===== config.mk =====
export PLATFORM = asap7
export DESIGN_NAME = spawn_scheduler
export DESIGN_NICKNAME = d
export VERILOG_FILES = /design/src/rtl/frog_spawn_pkg.sv /design/src/rtl/spawn_rr_arbiter.sv /design/src/rtl/spawn_scheduler.sv
export SDC_FILE = /design/constraint.sdc
export NUM_CORES = 1
export LEC_CHECK = 0
export BUFFER_PORTS_ARGS = -buffer_cell BUFx4_ASAP7_75t_R
export CORE_MARGIN = 0.5
export CORE_UTILIZATION = 57
export CORNER = BC
export CTS_BUF_LIST = BUFx4_ASAP7_75t_R BUFx8_ASAP7_75t_R BUFx16f_ASAP7_75t_R
export DETAILED_ROUTE_END_ITERATION = 16
export PLACE_DENSITY = 0.81
export SYNTH_ARGS = -nofsm -noshare
export SYNTH_HDL_FRONTEND = slang
export SYNTH_SLANG_ARGS = --single-unit

===== constraint.sdc =====
# times in ps, capacitances in fF
create_clock -name clk -period 220 [get_ports clk]
set_input_delay 44 -clock clk [delete_from_list [all_inputs] [get_ports clk]]
set_output_delay 44 -clock clk [all_outputs]
set_load 1 [all_outputs]

===== src/rtl/frog_spawn_pkg.sv =====
// Shared types and helpers for the frog spawn scheduler.
package frog_spawn_pkg;

  typedef enum logic [1:0] {
    IDLE  = 2'd0,
    WAIT  = 2'd1,
    ARB   = 2'd2,
    GRANT = 2'd3
  } spawn_state_t;

  localparam logic [3:0] RAND_MIN = 4'd1;
  localparam logic [3:0] RAND_MAX = 4'd12;

  // Values outside the legal 1..12 range from random_1_12 fall back to 1.
  function automatic logic [3:0] clamp_random(input logic [3:0] r);
    if ((r >= RAND_MIN) && (r <= RAND_MAX)) begin
      return r;
    end
    return RAND_MIN;
  endfunction

endpackage


===== src/rtl/spawn_rr_arbiter.sv =====
// Combinational round-robin pick: first asserted request after rr_ptr_i,
// wrapping modulo NUM_REQ. Returns one-hot, index and an any-request flag.
module spawn_rr_arbiter #(
  parameter int NUM_REQ = 4
) (
  input  logic [NUM_REQ-1:0]         req_i,
  input  logic [$clog2(NUM_REQ)-1:0] rr_ptr_i,
  output logic [NUM_REQ-1:0]         gnt_onehot_o,
  output logic [$clog2(NUM_REQ)-1:0] gnt_idx_o,
  output logic                       any_req_o
);

  localparam int PTR_W = $clog2(NUM_REQ);

  assign any_req_o = |req_i;

  // Scan rr_ptr+1 .. rr_ptr+NUM_REQ; the first hit wins.
  always_comb begin
    int                 cand;
    logic [PTR_W-1:0]   cidx;
    logic               found;
    gnt_onehot_o = '0;
    gnt_idx_o    = '0;
    cand         = 0;
    cidx         = '0;
    found        = 1'b0;
    for (int i = 1; i <= NUM_REQ; i++) begin
      cand = (int'(rr_ptr_i) + i) % NUM_REQ;
      cidx = PTR_W'(cand);
      if (!found && req_i[cidx]) begin
        found              = 1'b1;
        gnt_onehot_o[cidx] = 1'b1;
        gnt_idx_o          = cidx;
      end
    end
  end

endmodule


===== src/rtl/spawn_scheduler.sv =====
// Frame-paced round-robin spawn scheduler. Every PERIOD_FRAMES frames one
// requester is granted together with a latched (clamped) random value.
// Handshake: grant/spawn_valid stay constant until the granted requester
// pulses its ack bit for one cycle; a grant not acked within ACK_TIMEOUT
// cycles is dropped and flagged with a one-cycle missed pulse.
module spawn_scheduler
  import frog_spawn_pkg::*;
#(
  parameter int NUM_REQ       = 4,
  parameter int PERIOD_FRAMES = 30,
  parameter int ACK_TIMEOUT   = 15
) (
  input  logic               clk,
  input  logic               resetN,
  input  logic               enable,
  input  logic               startOfFrame,
  input  logic [3:0]         random,
  input  logic [NUM_REQ-1:0] req,
  input  logic [NUM_REQ-1:0] ack,
  output logic [NUM_REQ-1:0] grant,
  output logic               spawn_valid,
  output logic [3:0]         spawn_value,
  output logic               missed,
  output logic [1:0]         state_o
);

  localparam int FC_W  = $clog2(PERIOD_FRAMES + 1);
  localparam int TO_W  = $clog2(ACK_TIMEOUT + 1);
  localparam int PTR_W = $clog2(NUM_REQ);

  spawn_state_t       state_q, state_d;
  logic [FC_W-1:0]    frame_cnt_q, frame_cnt_d;
  logic [TO_W-1:0]    timeout_cnt_q, timeout_cnt_d;
  logic [PTR_W-1:0]   rr_ptr_q, rr_ptr_d;
  logic [PTR_W-1:0]   gidx_q, gidx_d;
  logic [NUM_REQ-1:0] grant_q, grant_d;
  logic               spawn_valid_q, spawn_valid_d;
  logic [3:0]         spawn_value_q, spawn_value_d;
  logic               missed_q, missed_d;

  logic [NUM_REQ-1:0] arb_onehot;
  logic [PTR_W-1:0]   arb_idx;
  logic               arb_any;

  spawn_rr_arbiter #(.NUM_REQ(NUM_REQ)) u_arb (
    .req_i        (req),
    .rr_ptr_i     (rr_ptr_q),
    .gnt_onehot_o (arb_onehot),
    .gnt_idx_o    (arb_idx),
    .any_req_o    (arb_any)
  );

  // State and output registers with asynchronous active-low reset.
  always_ff @(posedge clk or negedge resetN) begin
    if (!resetN) begin
      state_q       <= IDLE;
      frame_cnt_q   <= '0;
      timeout_cnt_q <= '0;
      rr_ptr_q      <= PTR_W'(NUM_REQ - 1);
      gidx_q        <= '0;
      grant_q       <= '0;
      spawn_valid_q <= 1'b0;
      spawn_value_q <= RAND_MIN;
      missed_q      <= 1'b0;
    end else begin
      state_q       <= state_d;
      frame_cnt_q   <= frame_cnt_d;
      timeout_cnt_q <= timeout_cnt_d;
      rr_ptr_q      <= rr_ptr_d;
      gidx_q        <= gidx_d;
      grant_q       <= grant_d;
      spawn_valid_q <= spawn_valid_d;
      spawn_value_q <= spawn_value_d;
      missed_q      <= missed_d;
    end
  end

  // Next-state logic: frame pacing, arbitration, ack/timeout handling.
  always_comb begin
    state_d       = state_q;
    frame_cnt_d   = frame_cnt_q;
    timeout_cnt_d = timeout_cnt_q;
    rr_ptr_d      = rr_ptr_q;
    gidx_d        = gidx_q;
    grant_d       = grant_q;
    spawn_valid_d = spawn_valid_q;
    spawn_value_d = spawn_value_q;
    missed_d      = 1'b0;
    if (!enable) begin
      // rr_ptr survives a pause so fairness carries over.
      state_d       = IDLE;
      grant_d       = '0;
      spawn_valid_d = 1'b0;
      frame_cnt_d   = '0;
      timeout_cnt_d = '0;
    end else begin
      case (state_q)
        IDLE: begin
          state_d     = WAIT;
          frame_cnt_d = '0;
        end
        WAIT: begin
          if (startOfFrame) begin
            if (frame_cnt_q == FC_W'(PERIOD_FRAMES - 1)) begin
              state_d     = ARB;
              frame_cnt_d = '0;
            end else begin
              frame_cnt_d = frame_cnt_q + 1'b1;
            end
          end
        end
        ARB: begin
          // With no requests the opportunity is held here, not lost.
          if (arb_any) begin
            grant_d       = arb_onehot;
            gidx_d        = arb_idx;
            spawn_valid_d = 1'b1;
            spawn_value_d = clamp_random(random);
            timeout_cnt_d = '0;
            state_d       = GRANT;
          end
        end
        GRANT: begin
          if (|(ack & grant_q)) begin
            grant_d       = '0;
            spawn_valid_d = 1'b0;
            rr_ptr_d      = gidx_q;
            timeout_cnt_d = '0;
            state_d       = WAIT;
          end else if (timeout_cnt_q == TO_W'(ACK_TIMEOUT - 1)) begin
            // Advance the pointer anyway so a stuck requester cannot starve others.
            grant_d       = '0;
            spawn_valid_d = 1'b0;
            rr_ptr_d      = gidx_q;
            timeout_cnt_d = '0;
            missed_d      = 1'b1;
            state_d       = WAIT;
          end else begin
            timeout_cnt_d = timeout_cnt_q + 1'b1;
          end
        end
        default: state_d = IDLE;
      endcase
    end
  end

  assign grant       = grant_q;
  assign spawn_valid = spawn_valid_q;
  assign spawn_value = spawn_value_q;
  assign missed      = missed_q;
  assign state_o     = state_q;

endmodule


==> results of run 1 <==
cell type report:
cell class                      instances  area [µm²]
Timing Repair Buffer                   30       3.018
Multi-Input combinational cell        109       10.79
Tap cell                               46       1.341
Fill cell                             219       11.30
Sequential cell                        25       9.477
Clock buffer                            4      0.4082
Tie cell                               25       1.094
Inverter                               30       1.473
sequential cells by signal (all words and copies together), names as in the netlist:
| signal | count |
|---|---|
| missed | 1 |
| gidx_q | 2 |
| spawn_valid | 1 |
| spawn_value | 4 |
| timeout_cnt_q | 4 |
| rr_ptr_q | 2 |
| grant | 4 |
| state_o | 2 |
| frame_cnt_q | 5 |
routing by layer:
| layer | global-route usage, % | vias up |
|---|---|---|
| M6 | 0 | 0 |
| M2 | 21.63 | 882 |
| M1 | - | 663 |
| M5 | 2.677 | 0 |
| M7 | 0 | - |
| M4 | 1.547 | 20 |
| M3 | 20.49 | 107 |
worst paths after layout:
check	cells past startpoint	slack, ps	end
max reg2reg	5	24	grant[1]
max in group asynchronous	1	182	spawn_value[0]
max	5	24	grant[1]
min	1	10	frame_cnt_q[1]
min reg2reg	1	40	rr_ptr_q[1]
min in group clk	2	24	state_o[0]
worst register-to-register path, delay by kind of cell, from the launching register on:
kind	cells	stage delay, ps
buffers and inverters	1	15
and+or+nand+nor	3	78
DFF	1	68
AOI/OAI and AO/OA	1	23
per-stage QoR:
step                      power, mW  area [µm²]
after floorplan              0.2933       23.87
after global placement       0.3368       27.19
after detailed placement     0.3389       27.19
after CTS                    0.4306       27.60
after global routing         0.4422       27.60
final                        0.4288       27.60
logic make-up after synthesis:
family | after synthesis | synth area share (%)
xor gates and xnor gates | 1 | 0.7029
and+or+nand+nor | 51 | 20.19
AOI/OAI and AO/OA | 57 | 26.39
other | 1 | 0.1917
buffers and inverters | 39 | 10.99
DFF | 25 | 41.53
cell usage in the layout (no fill, tap or decap), types with 4 or more instances in the layout:
master / instances
NOR2x1: 9
OR2x2: 5
OA21x2: 13
NAND2x1: 11
BUFx4: 31
INVx1: 28
AO32x2: 4
OR3x1: 5
AND3x1: 11
DFFASRHQNx1: 25
AO21x1: 21
TIEHIx1: 25
OA211x2: 4
power by group:
group,internal (mW),leakage [nW],switching (mW)
Clock,0.0437,0.304,0.0502
Sequential,0.154,2.68,0.0203
Combinational,0.0877,11.0,0.0730
==> results.md, run 1 <==
- Run status: complete, no violations
- Yosys Warn Count: 1
- Highest routed layer: M5
- Setup TNS: 0 ps
- Lkg Pwr: 13.99 nW
- Share of the synthesized area in the top cell type: 41.53%
- Placed insts: 265
- First-pass GRT wire length: between 600 and 700 µm
- Avg Inst Size Synth: 0.1311 µm²
- CTS H-tree lvls: 1
- Io pins: 28
- # setup viols final: 0
- Fraction of layout cells with a size suffix above 1: 31.39%
- Final Hold Violating Endpoints: 0
- Initial DRC count: 56
- Max_cap viols: 0
- Post-synth top area cell: DFFASRHQNx1
- Global Route Usage Sum: 9.513%
- Hold Path Class: primary input to async pin
- Top_reg_cell synth: DFFASRHQNx1
- Root buf cell: BUFx4
- Max_slew headroom: 79.44%
- CP max-delay cell: DFFASRHQNx1
- Vias: 1672
- Post-CTS Setup Repair Bufs: 0
- Yosys cell types: 31
- Tightest Pin Transition: 65.80 ps
- Cell count after synthesis: ~170
- Final worst-path setup slack: between 20 and 25 ps
- Tmin final: 195.9 ps
- # nets final: 240
- 1st-pass router iterations: 3
- RePlAce Congestion: 0.5033
- Routed M4 length: 32 µm
- Crit path max-delay family: simple AND/OR/NAND/NOR gates
- PwrDens: around 16000 nW/µm²
- Fin cells: 269
- Area Growth Syn to Fin: 20.96%
- M2 wire length: roughly 130 µm
- Die W: 7.327 µm
- Worst vdd ir: approximately 4.4 mV
- Critical path arrival: 224 ps
- Cell-by-cell trace of the critical path: INVx5 -> AND3x1 -> AND4x2 -> OR2x2 -> AO32x2
- Most frequent cell after synthesis: INVx1
- CP Launch Point: state_o[0]
- DP Wirelength: 304.6 µm
- Synth area leaders: DFFASRHQNx1 42%, AO21x1 8.1%, OA21x2 5.8%
- Routed Antenna Nets: 0
- Die Height: 7.327 µm
- CP required: 249 ps
- Die area: 53.68 µm²
- Avg WL per Cell: 1.398 µm
- Crit. End Element: register
- Inserted Diodes: 0
- Worst skew pair latency: 40 ps
- RSZ-0062 raised after global routing: no
- Grt ovf: 0
- Post-synthesis async set-or-reset flop share: 100.0%
- Worst-path clk slew: 19 ps
- Buffers and inverters on the worst path: 1
- Slew Viols, Final: 0
- Wire length on M3: between 150 and 200 µm
- Post-CTS Hold Buffers: 0
- DRC: 0
- Via/cell ratio: between 6 and 7
- Core Box Area: 38.90 µm²
- CTS resizes: 0
- Final period util: 89.05%
- Largest net degree at the start of global routing: 26
- Post-Place Setup Slack: 24.49 ps
- Row cnt: 23
- CTS tree: done
- Yosys reg bits: 25
- Initial Util: 58.66%
- Layout Skew: 2.078 ps
- Layout Utilization: 70.95%
- Sequential cell area fraction in the yosys report: between 40% and 50%
- Peak Freq: a little over 5 GHz
- CTS Buf Count: 3
- WL final: roughly 380 µm
- Clock sinks: 25
- Synth Cell Area: 22.82 µm²
- Commonest cells in the netlist: 28 x INVx1, 25 x DFFASRHQNx1, 21 x AO21x1
- PortBufs: 27
- CP max stage delay: 68 ps
- Vias in the first global route: 1578
- Setup Crit Path Kind: register to register
- RR Startpoint: state_o[0]
- Clock Path Buffers: 2
- Crit start category: register
- Crit-path max FO: 9
- Min Hold Slack: 9.799 ps
No activity file was read; power rests on OpenSTA's default activity.
==> run 2: changes to the inputs <==
--- a/config.mk
+++ b/config.mk
@@ -5,7 +5,7 @@
 export SDC_FILE = /design/constraint.sdc
 export NUM_CORES = 1
 export LEC_CHECK = 0
-export BUFFER_PORTS_ARGS = -buffer_cell BUFx4_ASAP7_75t_R
+export BUFFER_PORTS_ARGS = -buffer_cell BUFx2_ASAP7_75t_R
 export CORE_MARGIN = 0.5
 export CORE_UTILIZATION = 57
 export CORNER = BC
==> constraint.sdc (replaced) <==
# times in ps, capacitances in fF
create_clock -name clk -period 220 [get_ports clk]
set_input_delay 44 -clock clk [delete_from_list [all_inputs] [get_ports clk]]
set_output_delay 44 -clock clk [all_outputs]
set_load 5 [all_outputs]
==> run 2 against run 1 <==
Critical path depth stayed put. Wire length up 4.3%. Largest power group unchanged. Sequential cell count is the same.
==> results.md, run 2 (synthesis results as in run 1) <==
- Inserted Diodes: 0 (unchanged)
- Hold Path Class: primary input to async pin
- Worst vdd ir: 4.888 mV (+11%)
- WL final: 392 µm (+4.3%)
- Setup Crit Path Kind: register to register
- Die Height: 7.327 µm (unchanged)
- Max_slew headroom: 73.59% (-5.8 points)
- Initial DRC count: 41 (-27%)
- Final Hold Violating Endpoints: 0 (unchanged)
- Fraction of layout cells with a size suffix above 1: 31.08% (-0.31 points)
- DP Wirelength: 311.5 µm (+2.3%)
- Commonest non-fill, non-tap cell in the layout: INVx1
- Grt ovf: 0 (unchanged)
- Min Hold Slack: 12.34 ps (+2.540 ps)
- Setup TNS: 0 ps (unchanged)
- Clock Path Buffers: 2 (unchanged)
- Most frequent cells in the layout: 28 x INVx1, 27 x BUFx2, 25 x DFFASRHQNx1, 25 x TIEHIx1, 21 x AO21x1
- Worst skew pair latency: 40 ps (about the same)
- Storage element area: 9.477 µm² (unchanged)
- Layout fillers: 209 (-4.6%)
- Avg WL per Cell: 1.463 µm (+4.6%)
- Via/cell ratio: 6.369 (+2.5%)
- PwrDens: 16360 nW/µm² (+5.3%)
- Post-route cell area: 26.73 µm² (-3.2%)
- Run status: complete, no violations
- Initial Util: 58.66% (unchanged)
- Crit-path max FO: 9 (unchanged)
- CP required: 249 ps (about the same)
- Lkg Pwr: 13.00 nW (-7.0%)
- Layout Skew: 2.194 ps (+0.1160 ps)
- Final worst-path setup slack: 24.81 ps (+0.7213 ps)
- M2 wire length: 138 µm (+3.8%)
- Post-Place Setup Slack: 23.38 ps (-1.112 ps)
- Critical path arrival: 224 ps (about the same)
- Area Growth Syn to Fin: 17.12%
- Die W: 7.327 µm (unchanged)
- Max_cap viols: 0 (unchanged)
- Cell-by-cell trace of the critical path: INVx5 -> AND3x1 -> AND4x2 -> OR2x2 -> AO32x2
- CTS Buf Count: 3 (unchanged)
- Largest net degree at the start of global routing: 26 (unchanged)
- Worst-path clk slew: 20 ps (about the same)
- Tot Pwr: 437.2 µW (+1.9%)
- CTS resizes: 0 (unchanged)
- RSZ-0062 raised after global routing: no
- DRC: 0 (unchanged)
- Clock sinks: 25 (unchanged)
- Max FFs per register: 5 (unchanged)
- # nets final: 239 (-0.42%)
- Root buf cell: BUFx4
- First-pass GRT wire length: 661 µm (+2.3%)
- Vias: 1707 (+2.1%)
- Post-CTS Setup Repair Bufs: 0 (unchanged)
- Area of the multi-input gates: 10.79 µm² (unchanged)
- PortBufs: 27 (unchanged)
- Routed M4 length: 26 µm (-19%)
- Area post-placement: 26.32 µm² (-3.2%)
- Core Box Area: 38.90 µm² (unchanged)
- Vias in the first global route: 1640 (+3.9%)
- Tightest Pin Transition: 84.50 ps (+18.70 ps)
- Routed Antenna Nets: 0 (unchanged)
- Row cnt: 23 (unchanged)
- Final period util: 88.72% (-0.33 points)
- RePlAce Congestion: 0.5008 (-0.50%)
- Wire length on M3: 217 µm (+10%)
- Slew Viols, Final: 0 (unchanged)
- Post-CTS Hold Buffers: 0 (unchanged)
- Crit. End Element: register
- CTS H-tree lvls: 1 (unchanged)
- CTS tree: done
- Tmin final: 195.2 ps (-0.7213 ps)
- Io pins: 28 (unchanged)
- Peak Freq: 5.123 GHz (+0.37%)
- Largest reg by FF count: frame_cnt_q
- Crit start category: register
- # setup viols final: 0 (unchanged)
- Die area: 53.68 µm² (unchanged)
- CP max-delay cell: DFFASRHQNx1
- CP max stage delay: 68 ps (about the same)
- 1st-pass router iterations: 4 (+1)
- Global Route Usage Sum: 9.772% (+0.26 points)
==> run 2: routing by layer <==
metal  up-vias  part of all wire [%]  GRT usage [%]
M1         661                     -              -
M2         937                    35          21.11
M3          91                    55          22.13
M4          18                   6.6          1.547
M5           0                   2.6          2.504
M6           0                     0              0
M7           -                     0              0
==> run 2: final timing paths <==
kind                            cells past startpoint             end        from  slack (ps)
worst min-delay path                                1  frame_cnt_q[1]      resetN          12
worst min register to register                      1       gidx_q[0]   gidx_q[0]          40
min in group clk                                    3          missed      ack[0]          21
max in group asynchronous                           1  spawn_value[0]      resetN         165
worst max register to register                      5        grant[1]  state_o[0]          25
worst max-delay path                                5        grant[1]  state_o[0]          25
==> run 2: layout make-up <==
class                      count  share of cell area [%]
sequential                    25                   35.46
multi-input combinational    109                   40.37
timing repair buffer          29                   8.020
tie                           25                   4.092
inverter                      30                   5.510
clock buffer                   4                   1.528
tap                           46                   5.019
==> run 2: stage by stage <==
| step | cells | util (%) |
|---|---|---|
| floorplan | 198 | - |
| global placement | 264 | 67.65 |
| detailed placement | 264 | 67.65 |
| CTS | 268 | 68.70 |
| global route | 268 | 68.70 |
| finish | 268 | 68.70 |
==> run 2: where the power goes <==
group	leakage [nW]	switching, mW	internal, mW	total, mW
logic	10.0	0.0923	0.0740	0.166
clock network	0.304	0.0505	0.0437	0.0942
registers	2.68	0.0227	0.154	0.177
==> run 2: worst max-delay path: cells and delay by family (launching register included) <==
kind	cells	cell delay (ps)
AND/OR/NAND/NOR	3	78
flip-flops	1	68
AO/OA/AOI/OAI	1	22
buffers and inverters	1	13
==> run 3: changes to the inputs <==
==> constraint.sdc (replaced) <==
# times in ps, capacitances in fF
create_clock -name clk -period 210 [get_ports clk]
set_input_delay 42 -clock clk [delete_from_list [all_inputs] [get_ports clk]]
set_output_delay 42 -clock clk [all_outputs]
set_load 5 [all_outputs]
==> run 3 against run 2 <==
Sequential share of layout area down 0.57 points. Highest routed layer unchanged. Combinational power is 11% higher. Power grew 5.6%. First-iteration DRC count is 27% lower. Hold slack worse by 0.83 ps. Worst setup slack worse by 2.8 ps. Largest cell class unchanged. Sequential power rose by 2%.
==> results.md, run 3 (synthesis results as in run 1) <==
- Die Height: 7.327 µm (unchanged)
- Vias in the first global route: 1649 (+0.55%)
- RR Startpoint: state_o[1]
- First-pass GRT wire length: 677 µm (+2.4%)
- RePlAce Congestion: 0.5065 (+1.1%)
- Die W: 7.327 µm (unchanged)
- Max_slew headroom: 73.17% (-0.43 points)
- Hold Path Class: primary input to async pin
- Largest net degree at the start of global routing: 26 (unchanged)
- Die area: 53.68 µm² (unchanged)
- Commonest non-fill, non-tap cell in the layout: INVx1
- Setup Crit Path Kind: register to register
- Avg WL per Cell: 1.473 µm (+0.67%)
- WL final: 402 µm (+2.6%)
- DP Wirelength: 330.8 µm (+6.2%)
- Grt ovf: 0 (unchanged)
- Fraction of layout cells with a size suffix above 1: 32.60% (+1.5 points)
- 1st-pass router iterations: 3 (-1)
- RSZ-0062 raised after global routing: no
- Tot Pwr: 461.7 µW (+5.6%)
- Seq pwr share: 39.2% (-1.2 points)
- Crit start category: register
- Final Hold Violating Endpoints: 0 (unchanged)
- PwrDens: 17000 nW/µm² (+3.9%)
- Layout Utilization: 69.83% (+1.1 points)
- CTS H-tree lvls: 1 (unchanged)
- Clock sinks: 25 (unchanged)
- Initial DRC count: 30 (-27%)
- Global Route Usage Sum: 10.25% (+0.48 points)
- Largest reg by FF count: frame_cnt_q
- Core Box Area: 38.90 µm² (unchanged)
- CTS tree: done
- Most frequent cells in the layout: 28 x INVx1, 27 x BUFx2, 25 x DFFASRHQNx1, 25 x TIEHIx1, 21 x AO21x1
- Inserted Diodes: 0 (unchanged)
- Tightest Pin Transition: 85.87 ps (+1.366 ps)
- Area Growth Syn to Fin: 19.04%
- Sw frac: 37.59% (-0.28 points)
- Lkg Pwr: 13.39 nW (+3.0%)
- CP required: 239 ps (-10 ps)
- Crit. End Element: register
- DRC: 0 (unchanged)
- Crit-path max FO: 9 (unchanged)
- Layout Skew: 2.232 ps (+0.03819 ps)
- Vias: 1707 (unchanged)
- Setup TNS: 0 ps (unchanged)
- Via/cell ratio: 6.253 (-1.8%)
- Psw: 173.5 µW (+4.8%)
- Initial Util: 58.66% (unchanged)
- Post-CTS Setup Repair Bufs: 0 (unchanged)
- PortBufs: 27 (unchanged)
- CTS resizes: 0 (unchanged)
- Power Internal: 288.1 µW (+6.1%)
- Tmin final: 188.0 ps (-7.205 ps)
- # setup viols final: 0 (unchanged)
- Max_cap viols: 0 (unchanged)
- Setup crit end: grant[0]
- # nets final: 244 (+2.1%)
- CP Launch Point: state_o[1]
- Reg2Reg Depth: 5 (unchanged)
- Worst skew pair latency: 40 ps (about the same)
- Slew Viols, Final: 0 (unchanged)
- Clock Path Buffers: 2 (unchanged)
- R2R Setup Slk: 22 ps (-3 ps)
- Comb pwr share: 39.8% (+1.7 points)
- Run status: complete, no violations
- CTS Buf Count: 3 (unchanged)
- Routed Antenna Nets: 0 (unchanged)
- Io pins: 28 (unchanged)
- Reg2reg end: grant[0]
- Worst vdd ir: 5.034 mV (+3.0%)
- Critical path arrival: 217 ps (-8 ps)
- Peak Freq: 5.320 GHz (+3.8%)
- Final period util: 89.52% (+0.79 points)
- Row cnt: 23 (unchanged)
- Max FFs per register: 5 (unchanged)
- Post-CTS Hold Buffers: 0 (unchanged)
- Clk pwr share: 21.0% (-0.6 points)
- Root buf cell: BUFx4
- Worst-path clk slew: 19 ps (about the same)
## run 3: cell types whose count changed in the layout (fill, tap and decap cells not counted)
cell and delta:
BUFx3 +5
## run 3: metal layers
| metal | up-vias | global-route usage [%] | wire length [µm] |
|---|---|---|---|
| M7 | - | 0 | 0 |
| M4 | 23 | 1.873 | 31 |
| M2 | 909 | 21.31 | 134 |
| M5 | 0 | 3.282 | 15 |
| M1 | 671 | - | - |
| M3 | 104 | 23.20 | 220 |
| M6 | 0 | 0 | 0 |
## run 3: layout make-up
| class | instances | area (µm²) |
|---|---|---|
| clock buffers | 4 | 0.4082 |
| fillers | 211 | 11.74 |
| inverters | 30 | 1.473 |
| multi-input cells | 109 | 10.79 |
| flip-flops and latches | 25 | 9.477 |
| well taps | 46 | 1.341 |
| tie cells | 25 | 1.094 |
| repair buffers | 34 | 2.581 |
## run 3: power groups by stage
stage / clock network [mW] / registers (mW) / logic, mW
after floorplan: 0 / 0.178 / 0.151
after global placement: 0 / 0.184 / 0.181
after detailed placement: 0 / 0.185 / 0.183
after CTS: 0.0984 / 0.181 / 0.184
after global routing: 0.103 / 0.182 / 0.191
final: 0.0971 / 0.181 / 0.184
## run 3: per-stage QoR
stage / std cells / hold WS [ps] / area, µm² / worst slack, ps
after global placement: 269 / 39.51 / 26.75 / 26.21
after detailed placement: 269 / 40.49 / 26.75 / 22.06
after global routing: 273 / 14.64 / 27.16 / 17.52
after CTS: 273 / 13.71 / 27.16 / 22.99
after floorplan: 198 / 16.21 / 23.87 / 34.80
final: 273 / 11.51 / 27.16 / 22.01
## run 3: worst min path at each step
stage,end,slack [ps],start
6_report,frame_cnt_q[1],12,resetN
4_1_cts,frame_cnt_q[1],14,resetN
3_5_place_dp,gidx_q[0],40,gidx_q[0]
5_1_grt,frame_cnt_q[3],15,resetN
3_3_place_gp,rr_ptr_q[1],40,gidx_q[1]
2_1_floorplan,rr_ptr_q[0],16,resetN
## run 3: critical path, cell delays in order (launching register included)
cell,delay [ps]
DFFASRHQNx1,65
INVx8,11
AND3x1,18
AND4x2,36
OR2x2,22
AO32x2,22
